$ cat src/rtl/alu_seq.sv
// -----------------------------------------------------------------------------
// alu_seq -- registered ALU with valid/ready handshakes
//
// Purpose
//   Registered successor to the combinational processor ALU. Single-cycle ops
//   (ADD, SUB, LT, LE, bitwise logic, illegal codes) produce a result one edge
//   after acceptance. MUL is computed iteratively (radix-2 shift-add). DIV is
//   radix-2 restoring division and exists only when the optional feature is
//   enabled. Both take BITS cycles.
//
// Control-code scheme
//   ctl[3:2]=00 arithmetic, ctl[3:2]=01 compare, ctl[3]=1 bitwise logic.
//
// Optional feature
//   ALU_SEQ_DIV_EN : when defined, CMD_DIV is implemented. When undefined,
//                    no divider logic is built and CMD_DIV is an illegal code.
//
// Handshake
//   A command is accepted on a rising edge where in_valid & in_ready. A result
//   is consumed on a rising edge where out_valid & out_ready. While out_valid
//   is high and out_ready is low, out_lo/out_hi/flags stay stable.
//   in_ready = (state==IDLE) & (!out_valid | out_ready), and 0 during reset.
//
// Ports
//   clk         in   rising-edge clock
//   rst_n       in   asynchronous active-low reset
//   in_valid    in   operands/command valid
//   in_ready    out  block can accept a command
//   ctl         in   command code [CBITS-1:0]
//   a, b        in   operands [BITS-1:0]
//   out_valid   out  result valid
//   out_ready   in   consumer accepts the result
//   out_lo      out  result; quotient for DIV
//   out_hi      out  MUL upper half; DIV remainder; 0 otherwise
//   flag_zero   out  out_lo == 0
//   flag_ovf    out  signed overflow on ADD/SUB
//   flag_err    out  illegal opcode or divide by zero
//   dbg_state_o out  current FSM state (debug visibility)
// -----------------------------------------------------------------------------
module alu_seq #(
    parameter int               BITS     = 32,
    parameter int               CBITS    = 4,
    parameter logic [CBITS-1:0] CMD_ADD  = 4'b0000,
    parameter logic [CBITS-1:0] CMD_SUB  = 4'b0001,
    parameter logic [CBITS-1:0] CMD_MUL  = 4'b0010,
    parameter logic [CBITS-1:0] CMD_DIV  = 4'b0011,
    parameter logic [CBITS-1:0] CMD_LT   = 4'b0100,
    parameter logic [CBITS-1:0] CMD_LE   = 4'b0101,
    parameter logic [CBITS-1:0] CMD_AND  = 4'b1000,
    parameter logic [CBITS-1:0] CMD_OR   = 4'b1001,
    parameter logic [CBITS-1:0] CMD_XOR  = 4'b1010,
    parameter logic [CBITS-1:0] CMD_NAND = 4'b1011,
    parameter logic [CBITS-1:0] CMD_NOR  = 4'b1100,
    parameter logic [CBITS-1:0] CMD_NXOR = 4'b1101
) (
    input  logic             clk,
    input  logic             rst_n,
    input  logic             in_valid,
    output logic             in_ready,
    input  logic [CBITS-1:0] ctl,
    input  logic [BITS-1:0]  a,
    input  logic [BITS-1:0]  b,
    output logic             out_valid,
    input  logic             out_ready,
    output logic [BITS-1:0]  out_lo,
    output logic [BITS-1:0]  out_hi,
    output logic             flag_zero,
    output logic             flag_ovf,
    output logic             flag_err,
    output logic [1:0]       dbg_state_o
);

    localparam int CW  = $clog2(BITS);
    localparam int MSB = BITS - 1;

    typedef enum logic [1:0] {
        S_IDLE = 2'd0,
        S_ITER = 2'd1,
        S_HOLD = 2'd2
    } state_t;

    state_t          state_q, state_d;
    logic [CW-1:0]   cnt_q, cnt_d;
    // Iterative datapath: hi_q is the partial product / partial remainder,
    // lo_q is the multiplier being shifted out / dividend turning into the
    // quotient, opnd_q is the multiplicand / divisor.
    logic [BITS-1:0] hi_q, hi_d;
    logic [BITS-1:0] lo_q, lo_d;
    logic [BITS-1:0] opnd_q, opnd_d;

    logic            out_valid_q, out_valid_d;
    logic [BITS-1:0] out_lo_q, out_lo_d;
    logic [BITS-1:0] out_hi_q, out_hi_d;
    logic            flag_zero_q, flag_zero_d;
    logic            flag_ovf_q, flag_ovf_d;
    logic            flag_err_q, flag_err_d;

`ifdef ALU_SEQ_DIV_EN
    logic            is_div_q, is_div_d;
    logic            dz_q, dz_d;
    logic            start_div;
    logic [BITS:0]   div_shl;
    logic [BITS:0]   div_trial;
`endif

    logic            accept;
    logic            start_multi;
    logic [BITS-1:0] sum, dif;
    logic [BITS:0]   cmp_diff;
    logic            lt, eq;
    logic [BITS-1:0] sc_lo;
    logic            sc_ovf, sc_err;
    logic [BITS:0]   mul_sum;
    logic [BITS-1:0] step_hi, step_lo;

    // -------------------------------------------------------------------------
    // Handshake
    // -------------------------------------------------------------------------
    assign in_ready = rst_n & (state_q == S_IDLE) & (~out_valid_q | out_ready);
    assign accept   = in_valid & in_ready;

    // -------------------------------------------------------------------------
    // Single-cycle result and opcode decode
    // -------------------------------------------------------------------------
    always_comb begin
        sum      = a + b;
        dif      = a - b;
        // Sign-extended BITS+1 difference cannot wrap, so its MSB is the
        // signed less-than result for every operand pair.
        cmp_diff = {a[MSB], a} - {b[MSB], b};
        lt       = cmp_diff[BITS];
        eq       = (cmp_diff == '0);

        sc_lo       = '0;
        sc_ovf      = 1'b0;
        sc_err      = 1'b0;
        start_multi = 1'b0;
`ifdef ALU_SEQ_DIV_EN
        start_div   = 1'b0;
`endif

        case (ctl)
            CMD_ADD: begin
                sc_lo  = sum;
                sc_ovf = (a[MSB] == b[MSB]) & (sum[MSB] != a[MSB]);
            end
            CMD_SUB: begin
                sc_lo  = dif;
                // b' = ~b, so "sign a == sign b'" becomes "sign a != sign b".
                sc_ovf = (a[MSB] != b[MSB]) & (dif[MSB] != a[MSB]);
            end
            CMD_MUL: start_multi = 1'b1;
            CMD_DIV: begin
`ifdef ALU_SEQ_DIV_EN
                start_multi = 1'b1;
                start_div   = 1'b1;
`else
                sc_err = 1'b1;
`endif
            end
            CMD_LT:   sc_lo = {{(BITS-1){1'b0}}, lt};
            CMD_LE:   sc_lo = {{(BITS-1){1'b0}}, lt | eq};
            CMD_AND:  sc_lo = a & b;
            CMD_OR:   sc_lo = a | b;
            CMD_XOR:  sc_lo = a ^ b;
            CMD_NAND: sc_lo = ~(a & b);
            CMD_NOR:  sc_lo = ~(a | b);
            CMD_NXOR: sc_lo = ~(a ^ b);
            default:  sc_err = 1'b1;
        endcase
    end

    // -------------------------------------------------------------------------
    // One radix-2 iteration step
    // -------------------------------------------------------------------------
    always_comb begin
        // Shift-add: conditionally add the multiplicand to the upper half,
        // then shift the {carry, hi, lo} concatenation right by one.
        mul_sum = {1'b0, hi_q} + (lo_q[0] ? {1'b0, opnd_q} : '0);
        step_hi = mul_sum[BITS:1];
        step_lo = {mul_sum[0], lo_q[BITS-1:1]};
`ifdef ALU_SEQ_DIV_EN
        // Restoring division: shift the next dividend bit into the partial
        // remainder and keep the subtraction only if it did not go negative.
        // With a zero divisor every trial succeeds, so the quotient fills with
        // ones and the remainder collects the dividend, which is exactly the
        // required divide-by-zero result.
        div_shl   = {hi_q, lo_q[BITS-1]};
        div_trial = div_shl - {1'b0, opnd_q};
        if (is_div_q) begin
            step_hi = div_trial[BITS] ? div_shl[BITS-1:0] : div_trial[BITS-1:0];
            step_lo = {lo_q[BITS-2:0], ~div_trial[BITS]};
        end
`endif
    end

    // -------------------------------------------------------------------------
    // FSM next state and result registers
    // -------------------------------------------------------------------------
    always_comb begin
        state_d     = state_q;
        cnt_d       = cnt_q;
        hi_d        = hi_q;
        lo_d        = lo_q;
        opnd_d      = opnd_q;
        out_lo_d    = out_lo_q;
        out_hi_d    = out_hi_q;
        flag_zero_d = flag_zero_q;
        flag_ovf_d  = flag_ovf_q;
        flag_err_d  = flag_err_q;
`ifdef ALU_SEQ_DIV_EN
        is_div_d    = is_div_q;
        dz_d        = dz_q;
`endif
        // A held result is dropped once the consumer takes it; a result
        // written on the same edge overrides this below.
        out_valid_d = out_ready ? 1'b0 : out_valid_q;

        case (state_q)
            S_IDLE: begin
                if (accept) begin
                    if (start_multi) begin
                        hi_d    = '0;
                        lo_d    = a;
                        opnd_d  = b;
                        cnt_d   = CW'(BITS - 1);
                        state_d = S_ITER;
`ifdef ALU_SEQ_DIV_EN
                        is_div_d = start_div;
                        dz_d     = start_div & (b == '0);
`endif
                    end else begin
                        out_lo_d    = sc_lo;
                        out_hi_d    = '0;
                        flag_zero_d = (sc_lo == '0);
                        flag_ovf_d  = sc_ovf;
                        flag_err_d  = sc_err;
                        out_valid_d = 1'b1;
                    end
                end
            end
            S_ITER: begin
                hi_d  = step_hi;
                lo_d  = step_lo;
                cnt_d = cnt_q - 1'b1;
                if (cnt_q == '0) begin
                    out_lo_d    = step_lo;
                    out_hi_d    = step_hi;
                    flag_zero_d = (step_lo == '0);
                    flag_ovf_d  = 1'b0;
`ifdef ALU_SEQ_DIV_EN
                    flag_err_d  = dz_q;
`else
                    flag_err_d  = 1'b0;
`endif
                    out_valid_d = 1'b1;
                    state_d     = S_HOLD;
                end
            end
            S_HOLD: begin
                if (out_valid_q & out_ready) begin
                    state_d = S_IDLE;
                end
            end
            default: state_d = S_IDLE;
        endcase
    end

    always_ff @(posedge clk or negedge rst_n) begin
        if (!rst_n) begin
            state_q     <= S_IDLE;
            cnt_q       <= '0;
            hi_q        <= '0;
            lo_q        <= '0;
            opnd_q      <= '0;
            out_valid_q <= 1'b0;
            out_lo_q    <= '0;
            out_hi_q    <= '0;
            flag_zero_q <= 1'b0;
            flag_ovf_q  <= 1'b0;
            flag_err_q  <= 1'b0;
`ifdef ALU_SEQ_DIV_EN
            is_div_q    <= 1'b0;
            dz_q        <= 1'b0;
`endif
        end else begin
            state_q     <= state_d;
            cnt_q       <= cnt_d;
            hi_q        <= hi_d;
            lo_q        <= lo_d;
            opnd_q      <= opnd_d;
            out_valid_q <= out_valid_d;
            out_lo_q    <= out_lo_d;
            out_hi_q    <= out_hi_d;
            flag_zero_q <= flag_zero_d;
            flag_ovf_q  <= flag_ovf_d;
            flag_err_q  <= flag_err_d;
`ifdef ALU_SEQ_DIV_EN
            is_div_q    <= is_div_d;
            dz_q        <= dz_d;
`endif
        end
    end

    assign out_valid   = out_valid_q;
    assign out_lo      = out_lo_q;
    assign out_hi      = out_hi_q;
    assign flag_zero   = flag_zero_q;
    assign flag_ovf    = flag_ovf_q;
    assign flag_err    = flag_err_q;
    assign dbg_state_o = state_q;

endmodule

$ cat config.mk
export PLATFORM = asap7
export DESIGN_NAME = alu_seq
export DESIGN_NICKNAME = d
export VERILOG_FILES = /design/src/rtl/alu_seq.sv
export SDC_FILE = /design/constraint.sdc
export NUM_CORES = 1
export LEC_CHECK = 0
export BUFFER_PORTS_ARGS = -buffer_cell BUFx2_ASAP7_75t_R
export CORE_UTILIZATION = 67
export CORNER = WC
export DETAILED_ROUTE_END_ITERATION = 16
export PLACE_DENSITY = 0.95
export SLEW_MARGIN = 20
export SYNTH_ARGS = -nofsm -noshare
export SYNTH_HDL_FRONTEND = slang
export SYNTH_SLANG_ARGS = --single-unit
$ cat constraint.sdc
# times in ps, capacitances in fF
create_clock -name clk -period 2980 [get_ports clk]
set_clock_uncertainty 5 [all_clocks]
set_input_delay 447 -clock clk [delete_from_list [all_inputs] [get_ports clk]]
set_output_delay 447 -clock clk [all_outputs]
set_load 2 [all_outputs]
==> key figures, run 1 <==
Die
  • I/O pin cnt: 143
  • # rows: 72
  • Die H: 21.7 um
  • Initial core utilization: 0.681
  • Die area: 472 um2
  • Chip width: 21.7 um
  • Core Area: 383 um2

Clocking
  • H-tree depth: 4
  • Bufs on Longest Clock Path: 2
  • Root Buffer: BUFx4
  • Cts hold-fix bufs: 0
  • TritonCTS clock tree: done
  • Post-CTS Setup Inserts: 0
  • Clock Latency Late Sink: 134 ps
  • Clock-pin slew on the worst setup and hold paths: 26 ps
  • Clock sink total: 171
  • Post-CTS sizing: 0
  • CTS Buf Count: 17

Finish
  • Number of fill cells: 1,809
  • Core Util, Final: 0.728
  • Layout cell share with drive strength beyond 1: 0.369
  • Nets@finish: 2,328
  • Area Overhead vs Synth: 6.81%
  • Post-route insts no fill: 2,408
  • Final instance area: 279 um2
  • Ant diodes: 0

Synth
  • Count leader, synth: INVx1
  • Asr flop ratio synth: 1.00
  • Post-Synthesis Cells: 2,064
  • Ranking of synthesized cells by area: DFFASRHQNx1 25%, AO21x1 6.1%, XNOR2x2 6.0%
  • Post-synth top cells: 195 x INVx1, 183 x AO21x1, 171 x DFFASRHQNx1, 169 x BUFx2, 139 x AND2x2
  • Count of cell types in the netlist: 47
  • Seq/Total Area, Yosys: 0.248
  • Synthesis warning total: 1
  • Synth Cell Area: 261 um2
  • Synth area leader: DFFASRHQNx1
  • Average cell area after synthesis: 0.126 um2
  • Post-synth top area share: 0.248
  • Top_reg_cell synth: DFFASRHQNx1
  • #FFs+latches synth: 171

Placed design
  • # port buffers: 142
  • Global placer's final weighted congestion: 0.700
  • Dpl hpwl: 5410 um
  • Placed cells: 2,371
  • Post-placement cell area: 272 um2

Power
  • PD cells: 1490 nW/um2
  • Share of power burned in registers: 0.277
  • Net Switching: 0.174 mW
  • Comb pwr share: 0.618
  • Net Sw Frac: 0.419
  • LEAKAGE: 2660 nW
  • P_int: 0.239 mW
  • Max VDD drop: 0.000687 V
  • Clock power frac: 0.105

Timing
  • Final Hold Vio Count: 0
  • Final Setup Violations: 0
  • Unrepaired setup endpoints after global routing: no
  • Slew margin rel.: 0.271
  • F_max: 649 MHz
  • Setup_tns: 0 ps
  • Fin. max-slew vios: 0
  • Crit path time final: 1541 ps
  • Period utilization: 0.517
  • Worst-margin pin slew: 233 ps

Run
  • Max-cap violation count: 0

Critical path
  • Buf/Inv on CP: 3
  • Required @ worst endpoint: 3088 ps
  • Peak per-stage delay on the critical path: 80 ps
  • Worst path most repeated cell: OR5x1
  • CP Launch Type: input port
  • Crit. End Element: flop
  • Maximum fanout along the worst path: 16
  • WP data arrival: 1649 ps
  • Delay-heaviest family, CP: simple AND/OR/NAND/NOR gates
  • Crit path cell chain: BUFx2, INVx1, NAND2x1, AOI221x1, AO21x1, AOI211x1, OA21x2, OAI21x1, AO21x1, FAx1, INVx1, OR3x1, OR4x1, AO221x1, OR5x1, OR4x1, OR5x1, OR5x1, OR5x1, OA31x2, AND5x1, AO32x1
  • Slowest-stage cell, CP: OR5x1
  • Setup CP Type: in -> reg

GRT
  • Vias in the first global route: 19,080
  • Gr ovfl total: 0
  • GRT Resource Usage Total: 0.171
  • First-pass GRT wire length: 10,400 um
  • Largest net degree at the start of global routing: 73

Detailed routing
  • DRC errors left: 0
  • WL final: 6950 um
  • Post-route ant nets: 0
  • 1st-pass router iterations: 6
  • Avg Vias per Cell: 9.02
  • Routed wire per std cell: 2.89 um
  • Via count: 21,719
  • Initial DRC Count: 880

Worst hold path
  • Hold Path Class: reg -> reg

Status
  • Status: completed
worst paths after layout:
| path | endpoint | depth (start not counted) | slack [ps] | startpoint |
|---|---|---|---|---|
| setup / recovery | flag_zero | 22 | 1439 | b[2] |
| hold / removal | out_hi[7] | 1 | 77 | out_hi[7] |
| setup reg to reg | flag_zero | 13 | 2009 | dbg_state_o[0] |
| hold reg to reg | out_hi[7] | 1 | 77 | out_hi[7] |
| max in group asynchronous | lo_q[1] | 5 | 2274 | rst_n |
| min in group asynchronous | out_hi[2] | 1 | 320 | rst_n |
cell type report:
type	count	area, um2	area share
Tap cell	144	4.20	0.0151
Timing Repair Buffer	179	14.6	0.0524
Sequential cell	171	64.8	0.233
Inverter	195	8.56	0.0307
Clock buffer	20	3.72	0.0133
Clock inverter	11	1.47	0.00528
Multi-Input combinational cell	1517	174	0.624
Tie cell	171	7.48	0.0268
routing by layer:
layer / track usage / vias up / routed length, um
M7: 0 / - / 0
M6: 0 / 0 / 13
M5: 0.0453 / 11 / 296
M4: 0.0742 / 338 / 1360
M3: 0.350 / 2396 / 3410
M2: 0.366 / 11383 / 1870
M1: - / 7591 / -
worst register-to-register path: cells and delay by family, from the launching register on:
family                 cells  stage delay [ps]
and+or+nand+nor            7              469
DFF                        1              106
buffers and inverters      3              217
AOI/OAI and AO/OA          3              139
kinds of logic (layout without fill, tap and decap cells):
| logic type | after synthesis | in the layout | share of synthesized area |
|---|---|---|---|
| AOI/OAI and AO/OA | 692 | 692 | 0.329 |
| adders and majority gates | 63 | 63 | 0.0328 |
| xor gates and xnor gates | 148 | 148 | 0.0911 |
| DFF | 171 | 171 | 0.248 |
| buffers and inverters | 375 | 405 | 0.0851 |
| other | 1 | 171 | 0.000168 |
| and+or+nand+nor | 614 | 614 | 0.213 |
placed cells by master, fill, tap and decap left out, types with 4 or more instances in the layout:
| cell | count |
|---|---|
| XNOR2x2 | 97 |
| AOI221x1 | 10 |
| AND5x1 | 12 |
| NAND3x1 | 5 |
| OA21x2 | 67 |
| AOI211x1 | 12 |
| OAI22x1 | 32 |
| AND3x1 | 82 |
| BUFx2 | 166 |
| AND2x2 | 139 |
| OAI21x1 | 52 |
| INVx1 | 193 |
| NOR2x1 | 102 |
| AO21x1 | 183 |
| AO211x2 | 9 |
| OA211x2 | 60 |
| AO32x1 | 44 |
| AO22x1 | 21 |
| OR5x1 | 8 |
| DFFASRHQNx1 | 171 |
| BUFx12f | 4 |
| AOI21x1 | 60 |
| NAND2x1 | 81 |
| OA31x2 | 7 |
| BUFx10 | 20 |
| AO222x2 | 19 |
| MAJx2 | 59 |
| OR2x2 | 48 |
| XOR2x2 | 49 |
| AOI22x1 | 17 |
| OA22x2 | 28 |
| OR4x1 | 24 |
| AND4x1 | 34 |
| OR3x1 | 75 |
| OA222x2 | 10 |
| FAx1 | 4 |
| TIEHIx1 | 171 |
| AO31x2 | 23 |
| AO221x1 | 34 |
flip-flops by register name, summed over array words and instances (netlist names), 2 cells and up:
name / cells
cnt_q: 5
dbg_state_o: 2
hi_q: 32
lo_q: 32
opnd_q: 32
out_hi: 32
out_lo: 32
power by group through the flow:
stage	combinational, mW	clock [mW]	sequential (mW)
after CTS	0.251	0.0433	0.114
after floorplan	0.225	0	0.107
final	0.256	0.0436	0.115
after global placement	0.244	0	0.114
after global routing	0.265	0.0452	0.116
after detailed placement	0.250	0	0.115
metrics by stage:
stage,setup slack (ps),hold WS (ps),total power [mW]
global route,1435,80.1,0.427
finish,1439,76.8,0.415
detailed placement,1340,77.9,0.366
CTS,1467,77.7,0.409
floorplan,1398,74.1,0.332
global placement,1351,77.2,0.358
Power figures use the tool's default switching activity.
==> inputs of run 2 (changes only) <==
--- a/config.mk
+++ b/config.mk
@@ -6,10 +6,10 @@
 export NUM_CORES = 1
 export LEC_CHECK = 0
 export BUFFER_PORTS_ARGS = -buffer_cell BUFx2_ASAP7_75t_R
-export CORE_UTILIZATION = 67
+export CORE_UTILIZATION = 56
 export CORNER = WC
 export DETAILED_ROUTE_END_ITERATION = 16
-export PLACE_DENSITY = 0.95
+export PLACE_DENSITY = 0.89
 export SLEW_MARGIN = 20
 export SYNTH_ARGS = -nofsm -noshare
 export SYNTH_HDL_FRONTEND = slang
==> constraint.sdc (replaced) <==
# times in ps, capacitances in fF
create_clock -name clk -period 1402 [get_ports clk]
set_clock_uncertainty 5 [all_clocks]
set_input_delay 210.3 -clock clk [delete_from_list [all_inputs] [get_ports clk]]
set_output_delay 210.3 -clock clk [all_outputs]
set_load 2 [all_outputs]
==> run 2 against run 1 <==
Clock power increased to 3.0 times the previous value. Sequential power increased by 110%. Via count increased by 1.2%. Utilization decreased by 11 points. Worst hold slack improved by 0.49 ps. Register-to-register slack got worse by 1500 ps. Total power increased by 120%. Critical path depth unchanged. Design area increased by 1.6%. Non-clock buffer count increased by 7. Cell count increased by 0.91%. First-iteration DRC count decreased by 12%. Critical path type unchanged. Highest routed layer is now M7.
==> key figures, run 2 (synthesis results as in run 1) <==
Placed design
  • Post-placement cell area: 273 um2 (+0.33%)
  • # port buffers: 142 (unchanged)
  • Placed cells: 2,394 (+0.97%)
  • Global placer's final weighted congestion: 0.686 (-2.0%)
  • Dpl hpwl: 5590 um (+3.3%)

Finish
  • Number of fill cells: 2,234 (+23%)
  • Ant diodes: 0 (unchanged)
  • Final instance area: 283 um2 (+1.6%)
  • Area taken by multi-input logic gates: 174 um2 (unchanged)
  • Most frequent cells in the layout: 193 x INVx1, 183 x AO21x1, 173 x BUFx2
  • Nets@finish: 2,335 (+0.30%)
  • Area Overhead vs Synth: 8.48%
  • Layout cell share with drive strength beyond 1: 0.371 (+0.00222)
  • Seq. cell area: 64.8 um2 (unchanged)
  • Post-route insts no fill: 2,430 (+0.91%)
  • Most common cell after layout, fill and taps aside: INVx1

Timing
  • Period utilization: 0.891
  • Fin. max-slew vios: 0 (unchanged)
  • Worst-margin pin slew: 246 ps (+13.0 ps)
  • Crit path time final: 1250 ps
  • Slew margin rel.: 0.230 (-0.0406)
  • Setup_tns: 0 ps (unchanged)
  • F_max: 800 MHz
  • Final Setup Violations: 0 (unchanged)
  • Unrepaired setup endpoints after global routing: no
  • Final Hold Vio Count: 0 (unchanged)
  • Hold Worst Slack: 77.3 ps (+0.489 ps)

Die
  • Chip width: 23.6 um (+8.5%)
  • Die H: 23.6 um (+8.5%)
  • Core Area: 460 um2 (+20%)
  • Initial core utilization: 0.568 (-0.113)
  • Die area: 556 um2 (+18%)
  • # rows: 79 (+9.7%)
  • I/O pin cnt: 143 (unchanged)

GRT
  • First-pass GRT wire length: 10,800 um (+3.6%)
  • Vias in the first global route: 19,233 (+0.80%)
  • Gr ovfl total: 0 (unchanged)
  • GRT Resource Usage Total: 0.152 (-0.0188)
  • Largest net degree at the start of global routing: 71 (-2.7%)

Detailed routing
  • DRC errors left: 0 (unchanged)
  • 1st-pass router iterations: 4 (-2)
  • Via count: 21,976 (+1.2%)
  • M3 routed WL: 3480 um (+2.1%)
  • WL final: 7210 um (+3.8%)
  • Routed wire per std cell: 2.97 um (+2.8%)
  • Initial DRC Count: 774 (-12%)
  • Routed wl M4: 1360 um (about the same)
  • Post-route ant nets: 0 (unchanged)
  • M2 Wirelength: 2010 um (+7.3%)
  • Avg Vias per Cell: 9.04 (+0.27%)

Clocking
  • Clock Latency Late Sink: 122 ps (-11 ps)
  • Post-CTS sizing: 0 (unchanged)
  • Root Buffer: BUFx8
  • Cts hold-fix bufs: 0 (unchanged)
  • Post-CTS Setup Inserts: 0 (unchanged)
  • Clock-pin slew on the worst setup and hold paths: 21 ps (-6 ps)
  • CTS Buf Count: 17 (unchanged)
  • TritonCTS clock tree: done
  • Bufs on Longest Clock Path: 2 (unchanged)
  • H-tree depth: 4 (unchanged)
  • Clock sink total: 171 (unchanged)

Critical path
  • Crit. End Element: flop
  • Setup CP Type: in -> reg
  • Required @ worst endpoint: 1496 ps (-1592 ps)
  • WP data arrival: 1343 ps (-306 ps)
  • CP Launch Type: input port
  • Maximum fanout along the worst path: 16 (unchanged)

Power
  • LEAKAGE: 2710 nW (+2.0%)
  • Total Power: 0.913 mW (+120%)
  • PD cells: 3230 nW/um2 (+120%)
  • Max VDD drop: 0.00202 V (+190%)

Status
  • Status: completed

Worst hold path
  • Hold Path Class: reg -> reg

Run
  • Max-cap violation count: 0 (unchanged)
-- run 2: cell types whose count changed in the layout (fill, tap and decap cells not counted), sizes merged --
cell	previous run	this run
BUF	199	204
CKINVDC	2	9
INV	204	200
-- run 2: power by group --
part / total, mW / switching (mW) / leakage [nW] / internal [mW]
clock: 0.130 / 0.0574 / 150 / 0.0723
combinational: 0.538 / 0.261 / 2160 / 0.274
sequential: 0.245 / 0.0613 / 404 / 0.184
-- run 2: routing by layer --
layer	vias up	GRT usage	share of wire
M1	7606	-	-
M2	11556	0.332	0.28
M3	2447	0.304	0.48
M4	344	0.0613	0.19
M5	21	0.0483	0.048
M6	2	0.000111	0.0024
M7	-	0.000904	0.00055
-- run 2: layout make-up --
cell class,instances,area share
clock inverter,14,0.0125
tie,171,0.0264
sequential,171,0.229
clock buffer,18,0.0194
timing repair buffer,186,0.0521
multi-input combinational,1517,0.614
tap,158,0.0163
inverter,195,0.0302
-- run 2: worst max-delay path: stages --
cell and delay [ps]:
BUFx2 59, INVx1 46, NAND2x1 38, AOI221x1 57, AO21x1 55, AOI211x1 38, OA21x2 52, OAI21x1 17
AO21x1 48, FAx1 62, INVx1 25, OR3x1 48, OR4x1 53, AO221x1 48, OR5x1 70, OR4x1 61
OR5x1 73, OR5x1 77, OR5x1 79, OA31x2 43, AND5x1 33, AO32x1 43
-- run 2: path summary, 6_finish.rpt --
check | start | end | slack [ps] | cells after the start
min in group asynchronous | rst_n | out_hi[2] | 100 | 1
max in group asynchronous | rst_n | opnd_q[29] | 1079 | 4
setup reg to reg | lo_q[0] | out_hi[29] | 478 | 15
hold / removal | out_hi[30] | out_hi[30] | 77 | 1
setup / recovery | b[2] | flag_zero | 152 | 22
hold reg to reg | out_hi[30] | out_hi[30] | 77 | 1
-- run 2: per-stage QoR --
| stage | worst slack, ps | utilization |
|---|---|---|
| 3_3_place_gp | 58.6 | 0.593 |
| 3_5_place_dp | 59.2 | 0.594 |
| 6_report | 152 | 0.616 |
| 5_1_grt | 136 | 0.616 |
| 4_1_cts | 171 | 0.614 |
| 2_1_floorplan | 56.6 | - |
